This run uses the ASAP7 PDK with modified .lib files. The gates' delay, capacitance and power values were changed, so the results differ from those of the original ASAP7. The other PDK files (.lef, .gds, wire RC) are unchanged.

### src/rtl/program_loader.sv
// Loads a checksummed big-endian byte stream into instruction memory, then releases the CPU.
// Latency: 4th byte of a word accepted in cycle t -> mem_wren in cycle t+1.
// Backpressure: in_ready high only in RECV/CHECK; bytes offered at other times are left untouched.
module program_loader #(
    parameter int TIMEOUT = 1000
) (
    input  logic        clk,
    input  logic        rst,
    input  logic        start,
    input  logic [8:0]  word_count,
    input  logic        in_valid,
    input  logic [7:0]  in_data,
    output logic        in_ready,
    output logic [7:0]  mem_addr,
    output logic [31:0] mem_data,
    output logic        mem_wren,
    output logic        cpu_run,
    output logic        busy,
    output logic        err
);

    localparam int TW = $clog2(TIMEOUT + 1);

    typedef enum logic [2:0] {
        IDLE,
        RECV,
        WRITE,
        CHECK,
        DONE,
        ERROR
    } state_t;

    state_t         state, state_nxt;
    logic [7:0]     widx;
    logic [7:0]     wlast;
    logic [1:0]     bcnt;
    logic [23:0]    asm_q;
    logic [7:0]     csum;
    logic [TW-1:0]  tcnt;

    logic xfer;
    logic start_ok;
    logic wc_ok;
    logic timeout_hit;

    assign xfer        = in_valid && in_ready;
    assign start_ok    = start && (state == IDLE || state == DONE || state == ERROR);
    assign wc_ok       = (word_count != 9'd0) && (word_count <= 9'd256);
    assign timeout_hit = !xfer && (tcnt == TW'(TIMEOUT - 1));

    always_ff @(posedge clk or negedge rst) begin
        if (!rst) begin
            state <= IDLE;
        end else begin
            state <= state_nxt;
        end
    end

    always_comb begin
        state_nxt = state;
        in_ready  = 1'b0;
        mem_wren  = 1'b0;
        cpu_run   = 1'b0;
        busy      = 1'b0;
        err       = 1'b0;
        unique case (state)
            IDLE: begin
                if (start_ok) state_nxt = wc_ok ? RECV : ERROR;
            end
            RECV: begin
                in_ready = 1'b1;
                busy     = 1'b1;
                if (xfer && bcnt == 2'd3) state_nxt = WRITE;
                else if (timeout_hit)     state_nxt = ERROR;
            end
            WRITE: begin
                mem_wren  = 1'b1;
                busy      = 1'b1;
                state_nxt = (widx == wlast) ? CHECK : RECV;
            end
            CHECK: begin
                in_ready = 1'b1;
                busy     = 1'b1;
                if (xfer)             state_nxt = (in_data == csum) ? DONE : ERROR;
                else if (timeout_hit) state_nxt = ERROR;
            end
            DONE: begin
                cpu_run = 1'b1;
                if (start_ok) state_nxt = wc_ok ? RECV : ERROR;
            end
            ERROR: begin
                err = 1'b1;
                if (start_ok) state_nxt = wc_ok ? RECV : ERROR;
            end
            default: state_nxt = IDLE;
        endcase
    end

    // mem_addr/mem_data are captured with the final byte so they are stable during WRITE and hold afterwards.
    always_ff @(posedge clk or negedge rst) begin
        if (!rst) begin
            widx     <= 8'd0;
            wlast    <= 8'd0;
            bcnt     <= 2'd0;
            asm_q    <= 24'd0;
            csum     <= 8'd0;
            tcnt     <= '0;
            mem_addr <= 8'd0;
            mem_data <= 32'd0;
        end else begin
            if (start_ok) begin
                if (wc_ok) begin
                    widx  <= 8'd0;
                    wlast <= 8'(word_count - 9'd1);
                    bcnt  <= 2'd0;
                    csum  <= 8'd0;
                    tcnt  <= '0;
                end
            end else if (state == RECV || state == CHECK) begin
                if (xfer) begin
                    tcnt <= '0;
                    if (state == RECV) begin
                        csum  <= csum ^ in_data;
                        asm_q <= {asm_q[15:0], in_data};
                        bcnt  <= bcnt + 2'd1;
                        if (bcnt == 2'd3) begin
                            mem_addr <= widx;
                            mem_data <= {asm_q, in_data};
                        end
                    end
                end else if (!timeout_hit) begin
                    tcnt <= tcnt + 1'b1;
                end
            end else if (state == WRITE) begin
                tcnt <= '0;
                if (widx != wlast) widx <= widx + 8'd1;
            end
        end
    end

endmodule

### config.mk
export PLATFORM = asap7
export DESIGN_NAME = program_loader
export DESIGN_NICKNAME = d
export VERILOG_FILES = /design/src/rtl/program_loader.sv
export SDC_FILE = /design/constraint.sdc
export NUM_CORES = 1
export LEC_CHECK = 0
export BC_NLDM_LIB_FILES = /design/modified/asap7sc7p5t_AO_RVT_FF_nldm_211120.lib /design/modified/asap7sc7p5t_INVBUF_RVT_FF_nldm_220122.lib /design/modified/asap7sc7p5t_OA_RVT_FF_nldm_211120.lib /design/modified/asap7sc7p5t_SIMPLE_RVT_FF_nldm_211120.lib /design/modified/asap7sc7p5t_SEQ_RVT_FF_nldm_220123.lib
export BUFFER_PORTS_ARGS = -buffer_cell BUFx2_ASAP7_75t_R
export CORE_ASPECT_RATIO = 0.75
export CORE_MARGIN = 2
export CORE_UTILIZATION = 55
export CORNER = BC
export CTS_CLUSTER_SIZE = 12
export DETAILED_ROUTE_END_ITERATION = 6
export PLACE_DENSITY = 0.8
export RECOVER_POWER = 25
export SLEW_MARGIN = 20
export SYNTH_ARGS = -nofsm -noshare
export SYNTH_HDL_FRONTEND = slang
export SYNTH_SLANG_ARGS = --single-unit
export TNS_END_PERCENT = 30
### constraint.sdc
# times in ps, capacitances in fF
create_clock -name clk -period 405 [get_ports clk]
set_input_delay 60.75 -clock clk [delete_from_list [all_inputs] [get_ports clk]]
set_output_delay 60.75 -clock clk [all_outputs]
set_load 5 [all_outputs]
### asap7_excerpts/config.mk
# From asap7/config.mk (excerpt)
# A value set with ?= is a default, which the design's own settings replace.
export DONT_USE_CELLS          = *x1p*_ASAP7* *xp*_ASAP7*
export DONT_USE_CELLS          += SDF* ICG*
export IO_PLACER_H             ?= M4
export IO_PLACER_V             ?= M5
export MIN_ROUTING_LAYER       ?= M2
export MIN_CLK_ROUTING_LAYER   ?= M4
export MAX_ROUTING_LAYER       ?= M7
### asap7_excerpts/tech.lef
# From asap7/lef/asap7_tech_1x_201209.lef (excerpt)
LAYER M1
  TYPE ROUTING ;
  DIRECTION VERTICAL ;
  PITCH 0.036 ;
  WIDTH 0.018 ;
END M1
LAYER M2
  TYPE ROUTING ;
  DIRECTION HORIZONTAL ;
  WIDTH 0.018 ;
  PITCH 0.045 0.036 ;
END M2
LAYER M3
  TYPE ROUTING ;
  DIRECTION VERTICAL ;
  PITCH 0.036 ;
  WIDTH 0.018 ;
END M3
LAYER M4
  TYPE ROUTING ;
  DIRECTION HORIZONTAL ;
  PITCH 0.048 ;
  WIDTH 0.024 ;
END M4
LAYER M5
  TYPE ROUTING ;
  DIRECTION VERTICAL ;
  PITCH 0.048 ;
  WIDTH 0.024 ;
END M5
LAYER M6
  TYPE ROUTING ;
  DIRECTION HORIZONTAL ;
  PITCH 0.064 ;
  WIDTH 0.032 ;
END M6
LAYER M7
  TYPE ROUTING ;
  DIRECTION VERTICAL ;
  PITCH 0.064 ;
  WIDTH 0.032 ;
  TYPE ROUTING ;
  DIRECTION VERTICAL ;
END M7
# From asap7/lef/asap7sc7p5t_28_R_1x_220121a.lef (excerpt)
SITE asap7sc7p5t
  CLASS CORE ;
  SIZE 0.054 BY 0.270 ;
END asap7sc7p5t
### asap7_excerpts/setRC.tcl
# From asap7/setRC.tcl (excerpt)
# Resistance in kohm and capacitance in fF, per um of wire. Final timing uses extracted values instead.
set_layer_rc -layer M2 -resistance 4.62311E-02 -capacitance 1.84542E-01
set_layer_rc -layer M3 -resistance 3.63251E-02 -capacitance 1.53955E-01
set_layer_rc -layer M4 -resistance 2.03083E-02 -capacitance 1.89434E-01
set_layer_rc -layer M5 -resistance 1.93005E-02 -capacitance 1.71593E-01
set_layer_rc -layer M6 -resistance 1.18619E-02 -capacitance 1.76146E-01
set_layer_rc -layer M7 -resistance 1.25311E-02 -capacitance 1.47030E-01
set_wire_rc -signal -resistance 3.23151E-02 -capacitance 1.73323E-01
set_wire_rc -clock -resistance 5.13971E-02 -capacitance 1.44549E-01
### asap7_excerpts/modified/cells.lib
/* modified .lib (not the original values) */
/* An excerpt, not the whole library; the values are the modified ones that the flow read. It holds,
   for a selection of cell families, the type with the most total area after synthesis. It also
   covers part of the worst setup path after synthesis. Some of that path's arcs have their delay
   table, with only the index points near the path's slews and loads. Further tables are examples,
   with their first few index points only. All files have the units and conditions of the first.
   Other cells, attributes and tables are omitted. */
/* /design/modified/asap7sc7p5t_AO_RVT_FF_nldm_211120.lib (modified) */
library (asap7sc7p5t_AO_RVT_FF_nldm_211120) {
  delay_model : table_lookup;
  capacitive_load_unit (1,ff);
  leakage_power_unit : "1pW";
  time_unit : "1ps";
  voltage_unit : "1V";
  nom_voltage : 0.77;
  lu_table_template (delay_template_7x7_x1) {
    variable_1 : input_net_transition;
    variable_2 : total_output_net_capacitance;
  }
  cell (AOI21x1_ASAP7_75t_R) {
    area : 0.11664;
    leakage_power () {
      value : 75.1371;
    }
    pin (Y) {
      direction : output;
      function : "(!A1 * !B) + (!A2 * !B)";
      timing () {
        related_pin : "A1";
        timing_sense : negative_unate;
        timing_type : combinational;
        cell_rise (delay_template_7x7_x1) {
          index_1 ("5, 10, 20");
          index_2 ("0.36, 0.72");
          values ( \
            "3.46152, 4.06253", \
            "4.00684, 4.67499", \
            "4.75293, 5.52227" \
          );
        }
      }
    }
    pin (A1) {
      direction : input;
      capacitance : 1.33897;
    }
    pin (A2) {
      direction : input;
      capacitance : 1.17695;
    }
    pin (B) {
      direction : input;
      capacitance : 1.34095;
    }
  }
}
/* /design/modified/asap7sc7p5t_INVBUF_RVT_FF_nldm_220122.lib (modified) */
library (asap7sc7p5t_INVBUF_RVT_FF_nldm_211120) {
  lu_table_template (delay_template_7x7_x1) {
    variable_1 : input_net_transition;
    variable_2 : total_output_net_capacitance;
  }
  cell (BUFx2_ASAP7_75t_R) {
    area : 0.0729;
    leakage_power () {
      value : 84.3692;
    }
    pin (Y) {
      direction : output;
      function : "A";
    }
    pin (A) {
      direction : input;
      capacitance : 0.55396;
    }
  }
  cell (BUFx6f_ASAP7_75t_R) {
    area : 0.1458;
    pin (Y) {
      direction : output;
      function : "A";
      timing () {
        related_pin : "A";
        timing_sense : positive_unate;
        timing_type : combinational;
        cell_fall (delay_template_7x7_x1) {
          index_1 ("5, 10, 20");
          index_2 ("2.88, 5.76");
          values ( \
            "12.3618, 14.0906", \
            "14.167, 15.8831", \
            "17.427, 19.1698" \
          );
        }
      }
    }
    pin (A) {
      direction : input;
      capacitance : 1.27983;
    }
  }
  cell (INVx1_ASAP7_75t_R) {
    area : 0.04374;
    leakage_power () {
      value : 33.2685;
    }
    pin (Y) {
      direction : output;
      function : "!A";
      timing () {
        related_pin : "A";
        timing_sense : negative_unate;
        timing_type : combinational;
        cell_rise (delay_template_7x7_x1) {
          index_1 ("5, 10, 20");
          index_2 ("0.72, 1.44");
          values ( \
            "2.98587, 4.12121", \
            "3.83558, 5.088", \
            "5.03808, 6.70167" \
          );
        }
      }
    }
    pin (A) {
      direction : input;
      capacitance : 0.635856;
    }
  }
}
/* /design/modified/asap7sc7p5t_OA_RVT_FF_nldm_211120.lib (modified) */
library (asap7sc7p5t_OA_RVT_FF_nldm_211120) {
  lu_table_template (delay_template_7x7_x1) {
    variable_1 : input_net_transition;
    variable_2 : total_output_net_capacitance;
  }
  power_lut_template (power_template_7x7_x1) {
    variable_1 : input_transition_time;
    variable_2 : total_output_net_capacitance;
  }
  cell (OA21x2_ASAP7_75t_R) {
    area : 0.10206;
    leakage_power () {
      value : 78.1394;
    }
    pin (Y) {
      direction : output;
      function : "(A1 * B) + (A2 * B)";
      timing () {
        related_pin : "A1";
        timing_sense : positive_unate;
        timing_type : combinational;
        cell_rise (delay_template_7x7_x1) {
          index_1 ("5, 10");
          index_2 ("1.44, 2.88");
          values ( \
            "9.78366, 11.3666", \
            "10.6979, 12.2812" \
          );
        }
      }
      internal_power () {
        related_pin : "B";
        when : "(!A1 * A2)";
        rise_power (power_template_7x7_x1) {
          index_1 ("5, 10, 20");
          index_2 ("1.44, 2.88, 5.76");
          values ( \
            "0.311751, 0.326178, 0.342255", \
            "0.30328, 0.316749, 0.333681", \
            "0.296451, 0.30609, 0.312027" \
          );
        }
      }
    }
    pin (A1) {
      direction : input;
      capacitance : 0.754396;
    }
    pin (A2) {
      direction : input;
      capacitance : 0.791158;
    }
    pin (B) {
      direction : input;
      capacitance : 0.776312;
    }
  }
}
/* /design/modified/asap7sc7p5t_SIMPLE_RVT_FF_nldm_211120.lib (modified) */
library (asap7sc7p5t_SIMPLE_RVT_FF_nldm_250407) {
  lu_table_template (delay_template_7x7) {
    variable_1 : input_net_transition;
    variable_2 : total_output_net_capacitance;
  }
  power_lut_template (power_template_7x7) {
    variable_1 : input_transition_time;
    variable_2 : total_output_net_capacitance;
  }
  cell (AND2x2_ASAP7_75t_R) {
    area : 0.08748;
    cell_leakage_power : 109.667;
    leakage_power () {
      value : 109.667;
    }
    pin (Y) {
      direction : output;
      function : "(A * B)";
    }
    pin (A) {
      direction : input;
      capacitance : 0.559872;
    }
    pin (B) {
      direction : input;
      capacitance : 0.571241;
    }
  }
  cell (AND2x4_ASAP7_75t_R) {
    area : 0.1458;
    pin (Y) {
      direction : output;
      function : "(A * B)";
      timing () {
        related_pin : "A";
        timing_sense : positive_unate;
        timing_type : combinational;
        cell_rise (delay_template_7x7) {
          index_1 ("10, 20, 40");
          index_2 ("2.88, 5.76");
          values ( \
            "12.5611, 14.6352", \
            "13.9734, 16.0598", \
            "15.9884, 18.1153" \
          );
        }
      }
    }
    pin (A) {
      direction : input;
      capacitance : 1.11701;
    }
    pin (B) {
      direction : input;
      capacitance : 1.07643;
    }
  }
  cell (NAND2x1_ASAP7_75t_R) {
    area : 0.08748;
    cell_leakage_power : 73.753;
    leakage_power () {
      value : 73.753;
    }
    pin (Y) {
      direction : output;
      function : "(!A) + (!B)";
      internal_power () {
        related_pin : "B";
        rise_power (power_template_7x7) {
          index_1 ("5, 10, 20");
          index_2 ("0.72, 1.44");
          values ( \
            "0.256402, 0.28033", \
            "0.233854, 0.254614", \
            "0.225882, 0.238302" \
          );
        }
      }
    }
    pin (A) {
      direction : input;
      capacitance : 1.20846;
    }
    pin (B) {
      direction : input;
      capacitance : 1.21022;
    }
  }
  cell (NAND3x1_ASAP7_75t_R) {
    area : 0.16038;
    pin (Y) {
      direction : output;
      function : "(!A) + (!B) + (!C)";
      timing () {
        related_pin : "C";
        timing_sense : negative_unate;
        timing_type : combinational;
        cell_rise (delay_template_7x7) {
          index_1 ("10, 20");
          index_2 ("1.44, 2.88, 5.76");
          values ( \
            "11.7924, 15.0288, 21.3367", \
            "14.5657, 17.8104, 24.1276" \
          );
        }
      }
    }
    pin (A) {
      direction : input;
      capacitance : 1.59116;
    }
    pin (B) {
      direction : input;
      capacitance : 1.5478;
    }
    pin (C) {
      direction : input;
      capacitance : 1.49342;
    }
  }
  cell (NOR2x1_ASAP7_75t_R) {
    area : 0.08748;
    cell_leakage_power : 63.7633;
    leakage_power () {
      value : 63.7633;
    }
    pin (Y) {
      direction : output;
      function : "(!A * !B)";
      timing () {
        related_pin : "A";
        timing_sense : negative_unate;
        timing_type : combinational;
        cell_rise (delay_template_7x7) {
          index_1 ("5, 10, 20");
          index_2 ("0.72, 1.44, 2.88");
          values ( \
            "3.84408, 4.91434, 7.00762", \
            "4.53456, 5.63898, 7.74273", \
            "5.42412, 6.74089, 9.0785" \
          );
        }
      }
    }
    pin (A) {
      direction : input;
      capacitance : 1.07855;
    }
    pin (B) {
      direction : input;
      capacitance : 1.09315;
    }
  }
  cell (OR3x1_ASAP7_75t_R) {
    area : 0.08748;
    cell_leakage_power : 69.8944;
    leakage_power () {
      value : 69.8944;
    }
    pin (Y) {
      direction : output;
      function : "(A) + (B) + (C)";
    }
    pin (A) {
      direction : input;
      capacitance : 0.889025;
    }
    pin (B) {
      direction : input;
      capacitance : 0.833934;
    }
    pin (C) {
      direction : input;
      capacitance : 0.878924;
    }
  }
  cell (OR4x2_ASAP7_75t_R) {
    area : 0.11664;
    pin (Y) {
      direction : output;
      function : "(A) + (B) + (C) + (D)";
      timing () {
        related_pin : "A";
        timing_sense : positive_unate;
        timing_type : combinational;
        cell_fall (delay_template_7x7) {
          index_1 ("5, 10");
          index_2 ("5.76, 11.52, 23.04");
          values ( \
            "31.3387, 38.7109, 51.4671", \
            "32.2222, 39.6115, 52.3528" \
          );
        }
      }
    }
    pin (A) {
      direction : input;
      capacitance : 0.893456;
    }
    pin (B) {
      direction : input;
      capacitance : 0.834999;
    }
    pin (C) {
      direction : input;
      capacitance : 0.831889;
    }
    pin (D) {
      direction : input;
      capacitance : 0.856412;
    }
  }
  cell (TIEHIx1_ASAP7_75t_R) {
    area : 0.04374;
    cell_leakage_power : 0.709174;
    leakage_power () {
      value : 0.709174;
    }
    pin (H) {
      direction : output;
      function : "1";
    }
  }
  cell (XNOR2x2_ASAP7_75t_R) {
    area : 0.16038;
    cell_leakage_power : 205.305;
    leakage_power () {
      value : 205.305;
    }
    pin (Y) {
      direction : output;
      function : "(A * B) + (!A * !B)";
      timing () {
        related_pin : "A";
        timing_sense : non_unate;
        timing_type : combinational;
        cell_rise (delay_template_7x7) {
          index_1 ("5, 10, 20");
          index_2 ("1.44, 2.88");
          values ( \
            "19.2838, 21.3925", \
            "20.3584, 22.4721", \
            "22.239, 24.35" \
          );
        }
      }
    }
    pin (A) {
      direction : input;
      capacitance : 1.23375;
    }
    pin (B) {
      direction : input;
      capacitance : 1.15635;
    }
  }
}
/* /design/modified/asap7sc7p5t_SEQ_RVT_FF_nldm_220123.lib (modified) */
library (asap7sc7p5t_SEQ_RVT_FF_nldm_220123) {
  lu_table_template (delay_template_7x7) {
    variable_1 : input_net_transition;
    variable_2 : total_output_net_capacitance;
  }
  power_lut_template (passive_power_template_7x1) {
    variable_1 : input_transition_time;
  }
  cell (DFFASRHQNx1_ASAP7_75t_R) {
    area : 0.37908;
    leakage_power () {
      value : 226.898;
    }
    pin (QN) {
      direction : output;
      function : "IQN";
      timing () {
        related_pin : "CLK";
        timing_sense : non_unate;
        timing_type : rising_edge;
        cell_rise (delay_template_7x7) {
          index_1 ("5, 10");
          index_2 ("0.72, 1.44");
          values ( \
            "21.058, 23.0712", \
            "21.9216, 23.9406" \
          );
        }
      }
    }
    pin (CLK) {
      direction : input;
      capacitance : 0.684287;
      internal_power () {
        when : "(!D * !RESETN * !SETN * !QN)";
        rise_power (passive_power_template_7x1) {
          index_1 ("5, 10");
          values ( \
            "0.398055, 0.392295" \
          );
        }
      }
    }
    pin (D) {
      direction : input;
      capacitance : 0.847863;
    }
    pin (RESETN) {
      direction : input;
      capacitance : 1.09196;
    }
    pin (SETN) {
      direction : input;
      capacitance : 1.58367;
    }
    ff (IQN,IQNN) {
      clear : "!SETN";
      clocked_on : "CLK";
      next_state : "!D";
      preset : "!RESETN";
    }
  }
}
(results with the modified .lib)
* After elaboration in Yosys (flattened, before gate mapping)
Index checks and enable logic that the tools add are counted.
** Storage, ports and cells
- Logic and storage cells :: 89
- Input port bits :: 21
- Output and inout bits :: 45
- Bits in registers :: 103
** Cells by class
- Bitwise operators :: 2
- $lt $le $gt $ge :: 1
- Eq/ne operators :: 14
- Add/sub/neg operators :: 4
- Reductions and logical operators :: 26
- Mux-type cells :: 33
** Operator list (count)
- 8-bit 2-to-1 mux :: 9
- 10-bit 2-to-1 mux :: 6
- 8-bit == test :: 2
- 3-bit 2-to-1 mux :: 5
- 2-bit 2-to-1 mux :: 6
- 3-bit case mux with 4 select lines :: 1
- 4-bit AND reduction :: 3
- 10-bit by 1-bit adder with 10-bit output, second input constant :: 1
- 10-bit == test, second input constant :: 1
- 2-bit nonzero test :: 5
- 9-bit less-or-equal comparator, second input constant :: 1
- 9-bit nonzero test :: 1
- 8-bit by 1-bit adder with 8-bit output, second input constant :: 1
- 8-bit inequality test :: 1
- 8-bit by 1-bit subtractor with 8-bit output, second input constant :: 1
- 8-bit XOR :: 1
- 3-bit by 2-bit == test with 1-bit output, second input constant :: 2
- 3-bit == test, second input constant :: 2
- 1-bit 2-to-1 mux :: 6
- 3-bit OR reduction :: 2
- 1-bit logical AND :: 5
- 5-bit AND reduction :: 1
- 2-bit by 1-bit inequality test with 1-bit output, second input constant :: 2
- 4-bit inequality test, second input constant :: 1
- other kinds (12) :: 14

* Longest topological paths before layout
- Depth in word-level cells :: 10
- Gate-level depth with buffers :: 7
- Depth with buffers taken out :: 5

* Worst setup path before layout
OpenSTA, ideal clock, no wires.
- Kind :: input-to-reg
- Start point :: in word_count[0]
- End point :: reg widx[3]
- Stages on the path :: 7
- Library setup time :: 8.2 ps
- Data required time :: 396.8 ps
- Slack :: 207.5 ps
- Arrival :: 189.3 ps
- Cells stage by stage :: BUFx6f > OR4x2 > OR3x2 > NAND3x1 > BUFx6f > AND2x4 > OA21x2
** On the way
- Cells in the longest elaborated chain, start to end :: 4
- Elaborated cells between the ends (all ways) :: 5
- Those cells by class :: order compare (1); eq/ne (1); reduce/logical (3)
** Ends and longest elaborated chain
- start, declared :: line 10 : input logic [8:0] word_count,
- 9-bit less-or-equal comparator / 9-bit nonzero test (equally long branches) :: line 48 : assign wc_ok = (word_count != 9'd0) && (word_count <= 9'd256);
- 1-bit logical AND (*) :: line 48
- 2-bit by 1-bit inequality test with 1-bit output (no source line) (*)
- 4-bit AND reduction (no source line) (*)
- end signal, assigned :: line 136 : if (widx != wlast) widx <= widx + 8'd1;
- end, declared :: line 34 : logic [7:0] widx;
Mark *: on every way between the ends. The rest lies on a longest branch, timed or not.
A chain may end at the register's enable or synchronous reset.

* Final worst setup path
- Start point :: reg state[2]
- End point :: reg mem_data[3]
** On the way
- Cells in the longest elaborated chain, start to end :: 6
- Elaborated cells between the ends (all ways) :: 14
- Those cells by class :: eq/ne (4); mux (1); bitwise (1); reduce/logical (8)
** Ends and longest elaborated chain
- start, declared :: line 33 : state_t state, state_nxt;
- start signal, assigned :: line 55 : state <= state_nxt;
- branches (longest 5 deep; another with 3-bit by 1-bit == test with 1-bit output)
- 5-bit AND reduction (no source line) (*)
- end signal, assigned :: line 128 : mem_data <= {asm_q, in_data};
- end, declared :: line 15 : output logic [31:0] mem_data,
Every way passes the cells marked *.

* The excerpt's cells in the synthesized netlist
** Cells by type
- DFFASRHQNx1 :: count 103, area 39.045 µm²
- OA21x2 :: count 48, area 4.899 µm²
- NAND2x1 :: count 53, area 4.636 µm²
- AOI21x1 :: count 28, area 3.266 µm²
- XNOR2x2 :: count 20, area 3.208 µm²
- INVx1 :: count 67, area 2.931 µm²
- AND2x2 :: count 29, area 2.537 µm²
- BUFx2 :: count 25, area 1.822 µm²
- OR3x1 :: count 17, area 1.487 µm²
- NOR2x1 :: count 9, area 0.787 µm²
- BUFx6f :: count 3, area 0.437 µm²
- NAND3x1 :: count 1, area 0.160 µm²
- AND2x4 :: count 1, area 0.146 µm²
- OR4x2 :: count 1, area 0.117 µm²
- TIEHIx1 :: count 1, area 0.044 µm²
- types not in the excerpt (16) :: count 110, area 11.518 µm²
- all cells :: count 516, area 77.041 µm²

* Slew, load and delay along the worst setup path after synthesis
OpenSTA, ideal clock, no wires.
** Start of the path
- Kind :: input-to-reg
- Input arrival :: 60.8 ps
** Arc by arc
- BUFx6f :: timing arc A->Y, edges fall->fall, input slew 0.0 ps, fanout 5, load 5.06 fF, arc delay 11.9 ps
- OR4x2 :: timing arc A->Y, edges fall->fall, input slew 8.1 ps, fanout 6, load 6.22 fF, arc delay 32.5 ps
- OR3x2 :: timing arc B->Y, edges fall->fall, input slew 21.0 ps, fanout 5, load 4.43 fF, arc delay 28.3 ps
- NAND3x1 :: timing arc C->Y, edges fall->rise, input slew 15.3 ps, fanout 2, load 1.95 fF, arc delay 14.4 ps
- BUFx6f :: timing arc A->Y, edges rise->rise, input slew 18.3 ps, fanout 10, load 8.47 fF, arc delay 19.0 ps
- AND2x4 :: timing arc A->Y, edges rise->rise, input slew 12.8 ps, fanout 4, load 2.92 fF, arc delay 13.0 ps
- OA21x2 :: timing arc A1->Y, edges rise->rise, input slew 7.0 ps, fanout 1, load 0.85 fF, arc delay 9.5 ps
** End of the path
- Arrival :: 189.3 ps
- Data required time :: 396.8 ps
- Slack :: 207.5 ps

(results with the modified .lib)
==> flow_summary.json <==
{
  "finalClockSkew_ps": 4.55,
  "clockPowerShare_pct": 12.1,
  "power.switching_mw": 0.845,
  "yosys.area_share.adder_pct": 0,
  "setup_viol": 0,
  "pwr-share-comb_pct": 48.6,
  "syn_inst": 516,
  "fin_nets": 689,
  "insertion_delay_ps": 56,
  "critPathMaxFanout": 56,
  "switching_share_pct": 38.6,
  "cp-start-kind": "flop",
  "die-area_um2": 252,
  "yosys_warnings": 1,
  "viasPerCell": 6.89,
  "numCtsBuffers": 9,
  "period_needed_ps": 225,
  "crit_required_ps": 451,
  "grt_pass1_wl_um": 2270,
  "path_class": "flop to flop",
  "synth_ff_type": "DFFASRHQNx1",
  "postCtsHoldBufs": 0,
  "seqPwrFrac_pct": 39.4,
  "place_ws_ps": 167,
  "power_density_nw_per_um2": 24800,
  "fin_ws_ps": 180,
  "cp.arrival_ps": 271,
  "dieWidth_um": 17.7,
  "synth.avg_cell_area_um2": 0.149,
  "wirelength_um": 1400,
  "synth-xor-area-share_pct": 4.16,
  "core_um2": 136,
  "io_buffers": 65,
  "postCtsSetupRepairBufs": 0,
  "worstSetupEndpointType": "flop",
  "grt_start_max_net_pins": 57,
  "p_int_mw": 1.35,
  "yosysUniqueCellTypes": 31,
  "tns_ps": 0,
  "diodes": 0,
  "maxSlewHeadroom_pct": 38.1,
  "synth_comb_area_leader": "compound AO/OA/AOI/OAI gates",
  "synth_compound_area_share_pct": 21.0,
  "grt_usage_pct": 6.88,
  "drive_gt1_share_pct": 31.0,
  "p_leak_nw": 44.0,
  "grt_pass1_vias": 4521,
  "hold_viol": 0,
  "routedWlPerCell_um": 1.88,
  "drtIter0Drc": 141,
  "outcome": "complete, no violations",
  "drv_slew": 0,
  "htreeDepth": 3,
  "fin_hold_ws_ps": 23.5,
  "areaGrowthSynthToFinish_pct": 14.7,
  "async_reset_ff_share_pct": 100,
  "syn_area_um2": 77.0,
  "ys_ff_latch": 103,
  "finalCritPeriodShare_pct": 55.5,
  "ys_seq_area_share_pct": 50.7,
  "postRouteAntennaNets": 0,
  "dr_total_vias": 5143,
  "place.gp.congestion": 0.565,
  "die_h_um": 14.3,
  "hold_class": "flop to flop",
  "cts_tree": "built",
  "worstPathCellList": "INVx1 > OR3x1 > NOR2x1 > BUFx6f > AND2x2 > AO21x1",
  "dr.pass1.iters": 3,
  "cap_violations": 0,
  "fmax_mhz": 4450,
  "tightest_slew_ps": 198,
  "synth-simple-area-share_pct": 17.1,
  "fin_util_pct": 65.0,
  "post-dp-hpwl_um": 1060,
  "initial_core_util_pct": 56.7,
  "clkTransAtPathRegs_ps": 27,
  "cpPeakStageDelay_ps": 41,
  "rows": 37,
  "cts-resized-gates": 0,
  "ir_drop_uv": 6830,
  "worst_path_max_delay_cell": "DFFASRHQNx1",
  "cts_max_path_buffers": 2,
  "clock_sinks": 103,
  "rsz0062_at_grt": "false",
  "root_buffer": "BUFx4",
  "io-pin-count": 66,
  "drcViolationCount": 0,
  "grt-ovfl-total": 0
}
==> layer usage <==
| layer | share of wire [%] | vias up | wire, um | GRT usage, % |
|---|---|---|---|---|
| M7 | 0 | - | 0 | 0 |
| M6 | 0 | 0 | 0 | 0 |
| M5 | 2.5 | 0 | 35 | 1.51 |
| M4 | 10 | 52 | 143 | 3.10 |
| M3 | 48 | 317 | 679 | 12.8 |
| M2 | 39 | 2890 | 545 | 16.5 |
| M1 | - | 1884 | - | - |
==> power groups by stage <==
stage	clock (mW)	sequential [mW]	combinational (mW)
final	0.264	0.862	1.06
after global placement	0	0.873	1.06
after global routing	0.278	0.873	1.10
after floorplan	0	0.843	0.934
after detailed placement	0	0.876	1.07
after CTS	0.267	0.861	1.07
==> kinds of logic (layout without fill, tap and decap cells) <==
kind of cell    Yosys count  in the layout
compound gates          148            148
simple gates            146            146
flops                   103            103
buf+inv                  98            152
xor+xnor                 20             20
other cells               1            103
==> cell usage in the layout (no fill, tap or decap), types with 2 or more instances in the layout <==
cell type / n
OR3x1: 17
BUFx3: 2
AOI21x1: 28
OR2x2: 9
OA211x2: 12
DFFASRHQNx1: 103
AND4x1: 4
BUFx4: 9
NAND2x1: 53
OAI21x1: 25
TIEHIx1: 103
AND3x1: 12
BUFx12: 2
AO22x1: 6
AND2x2: 29
OA21x2: 48
INVx1: 67
AO21x1: 24
OR4x1: 8
XNOR2x2: 20
BUFx2: 67
NOR2x1: 9
==> cells in the mapped netlist, types with 3 or more instances <==
master	count	area (um2)
OR4x1	8	0.816
XNOR2x2	20	3.21
DFFASRHQNx1	103	39.0
NAND2x1	53	4.64
AND3x1	12	1.05
OAI21x1	25	2.92
OR2x2	9	0.787
INVx1	67	2.93
BUFx6f	3	0.437
OA21x2	48	4.90
NOR2x1	9	0.787
AND4x1	4	0.408
BUFx3	3	0.262
BUFx2	25	1.82
AO21x1	24	2.10
AND2x2	29	2.54
AOI21x1	28	3.27
AO22x1	6	0.787
OR3x1	17	1.49
OA211x2	12	1.40
==> state kept, by name, summed over array words and instances (netlist names) <==
name,flops
mem_addr,8
csum,8
widx,8
asm_q,24
state,3
bcnt,2
mem_data,32
tcnt,10
wlast,8
==> critical path, delay by kind of cell, from the launching register on <==
family | cells | cell delay, ps
AND/OR/NAND/NOR | 3 | 74
buffers and inverters | 2 | 50
flip-flops | 1 | 41
AO/OA/AOI/OAI | 1 | 7
==> area by class of cell <==
type                       count  area (um2)
timing repair buffer          70        5.21
tap                           74        2.16
fill                         716        47.6
multi-input combinational    314        32.5
clock buffer                  11        1.39
inverter                      67        2.93
sequential                   103        39.0
clock inverter                 4       0.656
tie                          103        4.51
==> per-stage QoR <==
stage	cell area (um2)	instances	power (mW)
after CTS	88.5	746	2.20
after detailed placement	86.4	731	1.94
after global placement	86.4	731	1.93
after floorplan	81.5	618	1.78
after global routing	88.4	746	2.25
final	88.4	746	2.19
==> worst paths after layout <==
check | startpoint | endpoint | slack, ps | cells past startpoint
max in group asynchronous | rst | csum[0] | 201 | 2
max reg2reg | state[2] | mem_data[3] | 180 | 6
min reg2reg | asm_q[20] | asm_q[20] | 24 | 1
max | state[2] | mem_data[3] | 180 | 6
min | asm_q[20] | asm_q[20] | 24 | 1
min in group asynchronous | rst | mem_data[23] | 56 | 1
No activity file was read; power rests on OpenSTA's default activity.
